===== config.mk =====
export PLATFORM = ihp-sg13g2
export DESIGN_NAME = fifo_wr_frontend
export DESIGN_NICKNAME = d
export VERILOG_FILES = /design/src/rtl/fifo_wr_frontend.sv
export SDC_FILE = /design/constraint.sdc
export NUM_CORES = 1
export LEC_CHECK = 0
export ABC_AREA = 1
export BUFFER_PORTS_ARGS = -buffer_cell sg13g2_buf_2
export CAP_MARGIN = 5
export CORE_UTILIZATION = 45
export CTS_CLUSTER_DIAMETER = 80
export CTS_CLUSTER_SIZE = 7
export DETAILED_ROUTE_END_ITERATION = 7
export PLACE_DENSITY = 0.71
export SETUP_SLACK_MARGIN = 0.15
export SLEW_MARGIN = 15
export SYNTH_ARGS = -nofsm -noshare
export SYNTH_HDL_FRONTEND = slang
export SYNTH_SLANG_ARGS = --single-unit

===== constraint.sdc =====
create_clock -name wclk -period 1.29 [get_ports wclk]
set_input_delay 0.0645 -clock wclk [delete_from_list [all_inputs] [get_ports wclk]]
set_output_delay 0.0645 -clock wclk [all_outputs]
set_load 0.01 [all_outputs]

===== src/rtl/fifo_wr_frontend.sv =====
// Write-side front end of the async FIFO: 2-entry skid buffer from a valid/ready source onto winc/wdata,
// plus registered fill level / almost-full. Optional macro WR_AF_THROTTLE_EN gates s_ready on almost-full.
module fifo_wr_frontend #(
  parameter int DATA_WIDTH = 8,
  parameter int ADDR_RANGE = 3,
  parameter int AF_THRESH  = 6
) (
  input  logic                  wclk,
  input  logic                  wrst_n,
  input  logic                  s_valid,
  input  logic [DATA_WIDTH-1:0] s_data,
  output logic                  s_ready,
  input  logic                  wfull,
  input  logic [ADDR_RANGE:0]   wptr,
  input  logic [ADDR_RANGE:0]   sync_rptr,
  output logic                  winc,
  output logic [DATA_WIDTH-1:0] wdata,
  output logic [ADDR_RANGE:0]   wlevel,
  output logic                  walmost_full,
  output logic [1:0]            o_dbg_state
);

  typedef enum logic [1:0] {
    ST_EMPTY = 2'd0,
    ST_ONE   = 2'd1,
    ST_TWO   = 2'd2
  } state_t;

  localparam logic [ADDR_RANGE:0] AF_T = AF_THRESH[ADDR_RANGE:0];

  function automatic logic [ADDR_RANGE:0] gray2bin(input logic [ADDR_RANGE:0] g);
    logic [ADDR_RANGE:0] b;
    b[ADDR_RANGE] = g[ADDR_RANGE];
    for (int i = ADDR_RANGE - 1; i >= 0; i--) b[i] = b[i+1] ^ g[i];
    return b;
  endfunction

  state_t                r_state;
  logic [DATA_WIDTH-1:0] r_main;
  logic [DATA_WIDTH-1:0] r_skid;
  logic                  r_s_ready;
  logic [ADDR_RANGE:0]   r_wlevel;
  logic                  r_af;

  logic                  w_accept;
  logic                  w_pop;
  logic [ADDR_RANGE:0]   w_level;
  logic                  w_af;
  logic                  w_room;

  // Source side: a word transfers on any edge where s_valid && s_ready; s_valid may not be
  // withdrawn by the source before that. FIFO side: a word leaves on any edge where winc is high.
  assign w_accept = s_valid && r_s_ready;
  assign w_pop    = (r_state != ST_EMPTY) && !wfull;

  // Modular subtraction absorbs pointer wrap; stale sync_rptr only ever overstates the level.
  assign w_level  = gray2bin(wptr) - gray2bin(sync_rptr);
  assign w_af     = (w_level >= AF_T);

`ifdef WR_AF_THROTTLE_EN
  assign w_room = !w_af;
`else
  assign w_room = 1'b1;
`endif

  always_ff @(posedge wclk or negedge wrst_n) begin
    if (!wrst_n) begin
      r_state   <= ST_EMPTY;
      r_main    <= '0;
      r_skid    <= '0;
      r_s_ready <= 1'b0;
      r_wlevel  <= '0;
      r_af      <= 1'b0;
    end else begin
      r_wlevel  <= w_level;
      r_af      <= w_af;
      r_s_ready <= w_room;
      case (r_state)
        ST_EMPTY: begin
          if (w_accept) begin
            r_state <= ST_ONE;
            r_main  <= s_data;
          end
        end
        ST_ONE: begin
          if (w_accept && w_pop) begin
            r_main <= s_data;
          end else if (w_accept) begin
            r_state   <= ST_TWO;
            r_skid    <= s_data;
            r_s_ready <= 1'b0;
          end else if (w_pop) begin
            r_state <= ST_EMPTY;
          end
        end
        ST_TWO: begin
          // s_ready is low here, so no accept can arrive alongside the pop.
          if (w_pop) begin
            r_state <= ST_ONE;
            r_main  <= r_skid;
          end else begin
            r_s_ready <= 1'b0;
          end
        end
        default: begin
          r_state   <= ST_EMPTY;
          r_s_ready <= 1'b0;
        end
      endcase
    end
  end

  assign s_ready      = r_s_ready;
  assign winc         = w_pop;
  assign wdata        = r_main;
  assign wlevel       = r_wlevel;
  assign walmost_full = r_af;
  assign o_dbg_state  = r_state;

endmodule


==> metrics.md, run 1 <==
| Metric | Value |
|---|---|
| Register area | 1180 um2 |
| Antenna violations before repair | 0 |
| Final max-slew violation count | 0 |
| Starting DRT DRC Count | 65 |
| #FFs+latches synth | 24 |
| Pin count of the biggest net entering global routing | 9 |
| Most common cell in the netlist | dfrbpq_1 |
| Setup Skew | 0.00360 ns |
| Cell repeated most along the worst path | a21oi_1 |
| Max-fanout violation count | 0 |
| Via Count | 1044 |
| Boundary Pins | 37 |
| Die W | 106 um |
| Final min period | 0.950 ns |
| FMAX | 1050 MHz |
| CTS Hold Bufs | 0 |
| Deepest clock path buffer count | 2 |
| Outcome | complete, no violations |
| Arr. time, crit path | 1.02 ns |
| Initial DRT Pass Iterations | 4 |
| Rows | 18 |
| Ant. Diodes | 0 |
| Worst path cell trace | nand2_1 -> buf_1 -> nor2_1 -> a21oi_1 -> a21oi_1 |
| CTS Buf Count | 5 |
| Pwr dens | 899 nW/um2 |
| DR DRC count | 0 |
| Final Hold Vio Count | 0 |
| Synth Cell Area | 2240 um2 |
| Per-cell routed wire length | 20.2 um |
| CTS H-Tree Depth | 2 |
| Post-Syn Instances | 151 |
| Final Util | 56.2% |
| Max VDD drop | 5.32 mV |
| Synth top cells by count | dfrbpq_1, inv_1, nand2_1 |
| First-pass GRT wire length | 6280 um |
| Die Area | 11100 um2 |
| Final WL | 4000 um |
| Share of layout cells above drive strength 1 | 29.3% |
| Critical path required time | 1.36 ns |
| Rel. slew slack | 91.3% |
| Starting density of the core | 47.0% |
| Crit Path Category | reg2reg |
| Number of port buffers | 36 |
| Worst-path fanout max | 8 |
| Vias in the first global route | 1096 |
| Synth warn | 1 |
| Post-CTS Resized | 0 |
| Nets | 220 |
| Synth area leader | dfrbpq_1 |
| Worst Hold Depth | 3 |
| Worst skew pair latency | 0.19 ns |
| Worst Tran Pin Value | 0.217 ns |
| Gr ovfl total | 0 |
| Clock slew at reported path FFs | 0.04 ns |
| Root Buffer Master | buf_4 |
| R2R cell count | 5 |
| Critical path's slowest cell | dfrbpq_1 |
| Syn_area_per_cell | 14.8 um2 |
| CP max stage delay | 0.24 ns |
| DR vias/cell | 5.27 |
| Hold crit path type | in2reg |
| LEAKAGE | 141 nW |
| Sequential fraction of the synthesis area | 52.5% |
| Tap cells | 0 |
| Multi-input gate area | 918 um2 |
| Setup tns final | 0 ns |
| TritonCTS clock tree | done |
| Fill count | 294 |
| Total GRT Usage | 5.21% |
| Syn_nets | 171 |
| Die H | 106 um |
| Maxcap violations | 0 |
| # setup viols final | 0 |
| Yosys cell types | 16 |
| Most area-consuming cells after synthesis | dfrbpq_1, a21oi_1, nand2_2, nand2_1, nor2_1 |
| RD Place Congestion | 0.521 |
| Crit end category | register |
| Worst setup SP type | register |
| Clock Sinks | 24 |
| Setup Fix Bufs, Post-CTS | 0 |
| Unrepaired setup endpoints after global routing | no |
| P&R area growth vs syn | 19.8% |
| Period utilization | 73.6% |
| Top FF cell, synth | dfrbpq_1 |
| Hpwl dp | 3270 um |
| Core box area | 4770 um2 |
| Yosys top cell area share | 52.5% |
| Post-route ant nets | 0 |
[registers in the layout, summed over array words and instances, names as in the netlist]
register and cells:
o_dbg_state 2, walmost_full 1, wdata 8, r_skid 8, wlevel 4, s_ready 1
[layout by cell type, fill, tap and decap left out]
cell type and instances:
o21ai_1 10, nand3_1 12, and2_1 1, xnor2_1 3
nand2_1 20, buf_4 5, a21oi_1 18, inv_1 20
dfrbpq_1 24, a21o_1 1, nand2_2 14, nand2b_2 1
nand2b_1 2, buf_2 36, nor2_1 18, buf_1 9
xor2_1 2, inv_2 2
[worst paths after layout]
| path | slack [ns] | start | end |
|---|---|---|---|
| setup / recovery | 0.34 | o_dbg_state[1]$_DFFE_PN0P_ | wdata[0]$_DFFE_PN0P_ |
| hold / removal | 0.06 | s_data[1] | r_skid[1]$_DFFE_PN0P_ |
| setup reg to reg | 0.34 | o_dbg_state[1]$_DFFE_PN0P_ | wdata[0]$_DFFE_PN0P_ |
| hold reg to reg | 0.29 | r_skid[3]$_DFFE_PN0P_ | r_skid[3]$_DFFE_PN0P_ |
| max in group asynchronous | 0.92 | wrst_n | wdata[3]$_DFFE_PN0P_ |
| min in group asynchronous | 0.09 | wrst_n | wdata[4]$_DFFE_PN0P_ |
[power breakdown]
part,switching (W),internal (W)
Clock,0.000153,0.000143
Combinational,0.000358,0.000266
Sequential,0.0000849,0.00141
[cell type report]
type	count	area share [%]
inverters	22	4.60
multi-input cells	102	34.2
repair buffers	45	14.6
flip-flops and latches	24	43.8
clock buffers	5	2.71
[cell families (layout without fill, tap and decap cells)]
family	Yosys count	in the layout	share of synthesized area, %
simple gates	68	68	25.9
compound gates	29	29	11.9
buf+inv	25	72	6.48
flops	24	24	52.5
xor+xnor	5	5	3.24
[layer usage]
| metal | vias up | global-route usage [%] | wire length (um) |
|---|---|---|---|
| Metal1 | 592 | - | - |
| Metal2 | 434 | 13.5 | 2200 |
| Metal3 | 18 | 8.01 | 1730 |
| Metal4 | 0 | 0 | 64 |
| Metal5 | - | 0 | 0 |
[metrics by stage]
stage          std cells  setup slack, ns  hold slack [ns]  area, um2  power (W)
2_1_floorplan        151            0.366            0.162       2240    0.00185
3_3_place_gp         193            0.332            0.257       2610    0.00211
3_5_place_dp         193            0.254            0.260       2610    0.00214
4_1_cts              198            0.342           0.0578       2680    0.00243
5_1_grt              198            0.225           0.0649       2680    0.00255
6_report             198            0.340           0.0579       2680    0.00241
[critical path, delay by kind of cell (launching register included)]
family                 cells  cell delay (ns)
AO/OA/AOI/OAI              2             0.13
buffers and inverters      1             0.19
AND/OR/NAND/NOR            2             0.28
flip-flops                 1             0.24
No activity file was read; power rests on OpenSTA's default activity.
==> inputs of run 2 (changes only) <==
- PLACE_DENSITY: 0.71 -> 0.74
- clock period: 1.29 -> 0.8 ns (I/O delays scaled with it)
==> run 2 against run 1 <==
Effect of this change: the run now ends with negative setup slack unresolved; cell count grew 14%; clock power is 77% higher; sequential share of layout area fell by 7.1 points; count of clock-buffer cells in the layout is 3 higher; critical path depth rose by 2; power up 78%; via count rose by 11%; sequential power up 64%; utilization grew 11 points; non-clock buffer count is 24 higher; wire length up 13%; design area grew 20%.
==> metrics.md, run 2 (same netlist as run 1, synthesis figures left out) <==
| Metric | Value |
|---|---|
| Worst path cell trace | nand2_2 -> buf_2 -> nor2_2 -> nand2_2 -> buf_4 -> nor2_1 -> a21oi_1 |
| Int Pwr | 0.00319 W (+76%) |
| Root Buffer Master | buf_4 |
| Setup tns final | -0.353 ns (-0.353 ns) |
| Die Area | 11100 um2 (unchanged) |
| Via Count | 1164 (+11%) |
| Initial DRT Pass Iterations | 4 (unchanged) |
| Boundary Pins | 37 (unchanged) |
| Commonest non-fill, non-tap cell in the layout | buf_2 |
| Worst skew pair latency | 0.19 ns (about the same) |
| CTS H-Tree Depth | 2 (unchanged) |
| Worst Tran Pin Value | 0.132 ns (-0.0845 ns) |
| Total GRT Usage | 6.06% (+0.86 points) |
| RD Place Congestion | 0.508 (-2.5%) |
| Min Hold Slack | 0.0285 ns (-0.0294 ns) |
| Final Hold Vio Count | 0 (unchanged) |
| Switching Power | 0.00111 W (+86%) |
| Final min period | 0.842 ns (-0.108 ns) |
| Max-fanout violation count | 0 (unchanged) |
| Fill count | 238 (-19%) |
| Unrepaired setup endpoints after global routing | yes |
| Nets | 244 (+11%) |
| Setup Skew | 0.00365 ns (+0.0000509 ns) |
| Cell repeated most along the worst path | nand2_2 |
| Outcome | finished with violations |
| Core box area | 4770 um2 (unchanged) |
| Hold crit path type | in2reg |
| Crit Path Category | reg2reg |
| Rows | 18 (unchanged) |
| Overall Power | 0.00430 W (+78%) |
| WL Metal2 | 2650 um (+21%) |
| Ant. Diodes | 0 (unchanged) |
| Comb pwr share | 31.2% (+5.3 points) |
| TritonCTS clock tree | done |
| P&R area growth vs syn | 43.4% |
| Clock Sinks | 24 (unchanged) |
| Number of port buffers | 36 (unchanged) |
| Tap cells | 0 (unchanged) |
| Per-cell routed wire length | 20.0 um (-0.79%) |
| Flop pwr share | 56.7% (-5.1 points) |
| Final WL | 4500 um (+13%) |
| CTS Buf Count | 5 (unchanged) |
| Sw frac | 25.8% (+1.1 points) |
| Register area | 1180 um2 (+0.46%) |
| LEAKAGE | 123 nW (-13%) |
| CP Depth | 7 (+2) |
| Critical path required time | 0.87 ns (-0.49 ns) |
| DR DRC count | 0 (unchanged) |
| DR WL Metal4 | 96 um (+50%) |
| Worst path buffer plus inverter count | 2 (+1) |
| Pin count of the biggest net entering global routing | 9 (unchanged) |
| Final max-slew violation count | 0 (unchanged) |
| Max VDD drop | 9.93 mV (+87%) |
| Critical path's slowest cell | dfrbpq_2 |
| Design area | 3210 um2 (+20%) |
| # setup viols final | 16 (+16) |
| Period utilization | 105% (+32 points) |
| DR vias/cell | 5.17 (-1.9%) |
| Starting density of the core | 47.0% (unchanged) |
| Pwr dens | 1340 nW/um2 (+49%) |
| Worst setup SP type | register |
| Routed Metal3 length | 1760 um (+1.4%) |
| Gr ovfl total | 0 (unchanged) |
| FMAX | 1190 MHz (+13%) |
| First-pass GRT wire length | 7190 um (+14%) |
| Share of layout cells above drive strength 1 | 46.2% (+17 points) |
| Rel. slew slack | 94.7% (+3.4 points) |
| PnR worst setup slack | -0.0418 ns (-0.382 ns) |
| Worst Hold Depth | 3 (unchanged) |
| CTS Hold Bufs | 0 (unchanged) |
| Maxcap violations | 0 (unchanged) |
| Failing checks | negative setup slack |
| R2R cell count | 7 (+2) |
| Die W | 106 um (unchanged) |
| Die H | 106 um (unchanged) |
| CP max stage delay | 0.19 ns (-0.05 ns) |
| Clock slew at reported path FFs | 0.05 ns (about the same) |
| Multi-input gate area | 1010 um2 (+9.5%) |
| Antenna violations before repair | 0 (unchanged) |
| Vias in the first global route | 1194 (+8.9%) |
| Hpwl dp | 3530 um (+8.1%) |
| Starting DRT DRC Count | 89 (+37%) |
| Arr. time, crit path | 0.91 ns (-0.11 ns) |
| Placed Area | 2860 um2 (+9.6%) |
| Deepest clock path buffer count | 2 (unchanged) |
| Post-route ant nets | 0 (unchanged) |
| Crit end category | register |
| Most frequent cells in the layout | buf_2, nand2_2, buf_1, dfrbpq_1 |
| Clk network pwr share | 12.1% (-0.2 points) |
| Crit-path leading delay family | simple AND/OR/NAND/NOR gates |
| Worst-path fanout max | 5 (-3) |
## run 2: per-layer routing
| metal | track usage (%) | vias to the layer above | share of wire [%] |
|---|---|---|---|
| Metal4 | 0 | 0 | 2.1 |
| Metal1 | - | 644 | - |
| Metal5 | 0 | - | 0 |
| Metal3 | 8.18 | 10 | 39 |
| Metal2 | 17.3 | 510 | 59 |
## run 2: worst paths after layout
path / end / slack (ns) / from
worst min-delay path: r_skid[0]$_DFFE_PN0P_ / 0.03 / s_data[0]
worst max register to register: r_skid[2]$_DFFE_PN0P_ / -0.04 / s_ready$_DFF_PN0_
worst max-delay path: r_skid[2]$_DFFE_PN0P_ / -0.04 / s_ready$_DFF_PN0_
worst min register to register: r_skid[2]$_DFFE_PN0P_ / 0.30 / r_skid[2]$_DFFE_PN0P_
max in group asynchronous: wdata[6]$_DFFE_PN0P_ / 0.50 / wrst_n
min in group asynchronous: wdata[3]$_DFFE_PN0P_ / 0.09 / wrst_n
## run 2: stage by stage
stage                     std cells  utilization [%]  setup WS [ns]
after floorplan                 151                -       -0.00590
after global routing            225             67.4         -0.117
after CTS                       220             64.3        -0.0283
final                           225             67.4        -0.0418
after global placement          211             60.0         -0.123
after detailed placement        211             60.0         -0.176
## run 2: worst reg2reg max path, delay by kind of cell (launching register included)
kind            cells  stage delay (ns)
compound gates      1             0.04
buf+inv             2             0.21
flops               1             0.19
simple gates        4             0.30
## run 2: power by group through the flow
stage	clock (W)	combinational (W)	sequential [W]
final	0.000523	0.00134	0.00244
after global routing	0.000593	0.00150	0.00248
after CTS	0.000537	0.00126	0.00243
after detailed placement	0	0.00121	0.00244
after global placement	0	0.00116	0.00242
after floorplan	0	0.000629	0.00248
## run 2: timing repair
item | in CTS | in global routing
hold endpoints to repair | 0 | 0
endpoints found under the setup margin | 24 | 23
resized for setup | 14 | 18
pin swaps | 12 | 8
setup buffers | 1 | 5
## run 2: layout make-up
cell class / instances / area share, %
Sequential cell: 24 / 36.8
Multi-Input combinational cell: 102 / 31.3
Timing Repair Buffer: 69 / 23.9
Inverter: 22 / 5.08
Clock buffer: 8 / 2.94
==> inputs of run 3 (changes only) <==
- BUFFER_PORTS_ARGS: -buffer_cell sg13g2_buf_2 -> not set
- CORE_MARGIN: not set -> 20
- DONT_BUFFER_PORTS: not set -> 1
- PLACE_DENSITY: 0.74 -> not set
==> run 3 against run 2 <==
Effect of this change: the run ends with negative hold slack, negative setup slack unresolved; critical path depth fell by 1; via count shrank 8.5%; design area is 8.9% lower; die area is 9.7% higher; clock power decreased by 4.4%; global-route usage fell by 1.4 points; fmax down 3.0%; register-to-register slack worse by 0.03 ns; wire length fell by 5.8%; cell count down 12%; sequential power grew 3%; sequential share of layout area rose by 3.5 points.
==> metrics.md, run 3 (same netlist as run 1, synthesis figures left out) <==
| Metric | Value |
|---|---|
| Starting density of the core | 49.7% (+2.8 points) |
| FMAX | 1150 MHz (-3.0%) |
| Final Util | 65.0% (-2.4 points) |
| Register area | 1180 um2 (-0.15%) |
| Die W | 111 um (+4.7%) |
| Ant. Diodes | 0 (unchanged) |
| Per-cell routed wire length | 21.4 um (+7.1%) |
| Gr ovfl total | 0 (unchanged) |
| P&R area growth vs syn | 30.7% |
| Placed Area | 2500 um2 (-13%) |
| Clock slew at reported path FFs | 0.05 ns (about the same) |
| Hpwl dp | 3140 um (-11%) |
| DR vias/cell | 5.38 (+4.0%) |
| Arr. time, crit path | 0.93 ns (+0.02 ns) |
| Tap cells | 0 (unchanged) |
| Critical path required time | 0.86 ns (about the same) |
| Die H | 111 um (+4.7%) |
| Antenna violations before repair | 0 (unchanged) |
| Outcome | finished with violations |
| Vias in the first global route | 985 (-18%) |
| Min Hold Slack | -0.0574 ns (-0.0860 ns) |
| Initial DRT Pass Iterations | 4 (unchanged) |
| PnR worst setup slack | -0.0677 ns (-0.0259 ns) |
| Fill count | 225 (-5.5%) |
| # setup viols final | 19 (+3) |
| Setup Skew | 0.00455 ns (+0.000897 ns) |
| Deepest clock path buffer count | 2 (unchanged) |
| Maxcap violations | 0 (unchanged) |
| Crit end category | register |
| Max VDD drop | 8.47 mV (-15%) |
| First-pass GRT wire length | 6230 um (-13%) |
| Crit Path Category | reg2reg |
| Unrepaired setup endpoints after global routing | yes |
| Number of port buffers | 0 (-100%) |
| Design area | 2930 um2 (-8.9%) |
| CTS Hold Bufs | 8 (+8) |
| Most frequent cells in the layout | buf_1, nand2_2, dfrbpq_1, inv_1, nor2_2 |
| Worst Tran Pin Value | 0.131 ns (-0.00172 ns) |
| DR DRC count | 0 (unchanged) |
| Boundary Pins | 37 (unchanged) |
| Multi-input gate area | 1040 um2 (+3.1%) |
| Worst skew pair latency | 0.19 ns (about the same) |
| Final max-slew violation count | 0 (unchanged) |
| Share of layout cells above drive strength 1 | 34.8% (-11 points) |
| Final min period | 0.868 ns (+0.0259 ns) |
| Final WL | 4240 um (-5.8%) |
| Pin count of the biggest net entering global routing | 25 (+16) |
| Final Hold Vio Count | 24 (+24) |
| Worst setup SP type | register |
| Total GRT Usage | 4.68% (-1.4 points) |
| Max-fanout violation count | 0 (unchanged) |
| Rows | 17 (-1) |
| Die Area | 12200 um2 (+9.7%) |
| CTS Buf Count | 5 (unchanged) |
| Via Count | 1065 (-8.5%) |
| CTS H-Tree Depth | 2 (unchanged) |
| Commonest non-fill, non-tap cell in the layout | buf_1 |
| Core box area | 4500 um2 (-5.6%) |
| Failing checks | negative hold slack, negative setup slack |
| Root Buffer Master | buf_4 |
| Hold crit path type | in2async |
| TritonCTS clock tree | done |
| RD Place Congestion | 0.512 (+0.77%) |
| LEAKAGE | 120 nW (-2.1%) |
| Post-route ant nets | 0 (unchanged) |
| Worst slack at placement | -0.0774 ns (+0.0983 ns) |
| Pwr dens | 1410 nW/um2 (+5.3%) |
| Starting DRT DRC Count | 95 (+6.7%) |
| Clock Sinks | 24 (unchanged) |
| Nets | 218 (-11%) |
| Period utilization | 108% (+3.2 points) |
| Rel. slew slack | 94.8% (about the same) |
| Worst-path fanout max | 8 (+3) |
[run 3: layer usage]
layer | wire [um] | part of all wire (%) | GRT usage (%)
Metal5 | 0 | 0 | 0
Metal3 | 1560 | 37 | 6.91
Metal4 | 90 | 2.1 | 0
Metal2 | 2600 | 61 | 12.5
[run 3: final cells by class]
cell class	instances	area share, %
Sequential cell	24	40.3
Multi-Input combinational cell	102	35.4
Timing Repair Buffer	43	15.8
Inverter	22	5.52
Clock buffer	7	2.98
[run 3: repair_timing]
item                                   in CTS  in global routing
pin swaps                                  10                  8
setup buffers                               4                  7
gates resized for setup                    17                 14
setup endpoints to repair                  22                 23
endpoints found under the hold margin      33                 24
cloned                                      0                  0
[run 3: final timing paths]
kind	start	to	slack, ns	cells past startpoint
max in group asynchronous	wrst_n	wdata[2]$_DFFE_PN0P_	0.83	0
max	s_ready$_DFF_PN0_	r_skid[4]$_DFFE_PN0P_	-0.07	6
max reg2reg	s_ready$_DFF_PN0_	r_skid[4]$_DFFE_PN0P_	-0.07	6
min in group wclk	s_data[0]	wdata[0]$_DFFE_PN0P_	0	2
min	wrst_n	r_skid[2]$_DFFE_PN0P_	-0.06	0
min reg2reg	r_skid[6]$_DFFE_PN0P_	r_skid[6]$_DFFE_PN0P_	0.30	2
[run 3: stage by stage]
step           TNS [ns]  total power (W)  instances
3_3_place_gp    -0.0726          0.00336        172
2_1_floorplan   -0.0118          0.00311        151
4_1_cts          -0.245          0.00406        191
3_5_place_dp     -0.640          0.00340        172
6_report         -0.702          0.00413        198
5_1_grt           -1.37          0.00435        198
[run 3: report_power, final]
part | total, W | switching [W] | internal [W]
Clock | 0.000500 | 0.000242 | 0.000258
Sequential | 0.00251 | 0.000237 | 0.00228
Combinational | 0.00111 | 0.000573 | 0.000541
[run 3: worst max-delay path, stage by stage (launching register included)]
cell,delay (ns)
dfrbpq_2,0.20
nand2_2,0.07
buf_2,0.09
nor2_2,0.06
nand2_2,0.10
buf_8,0.11
o21ai_1,0.10
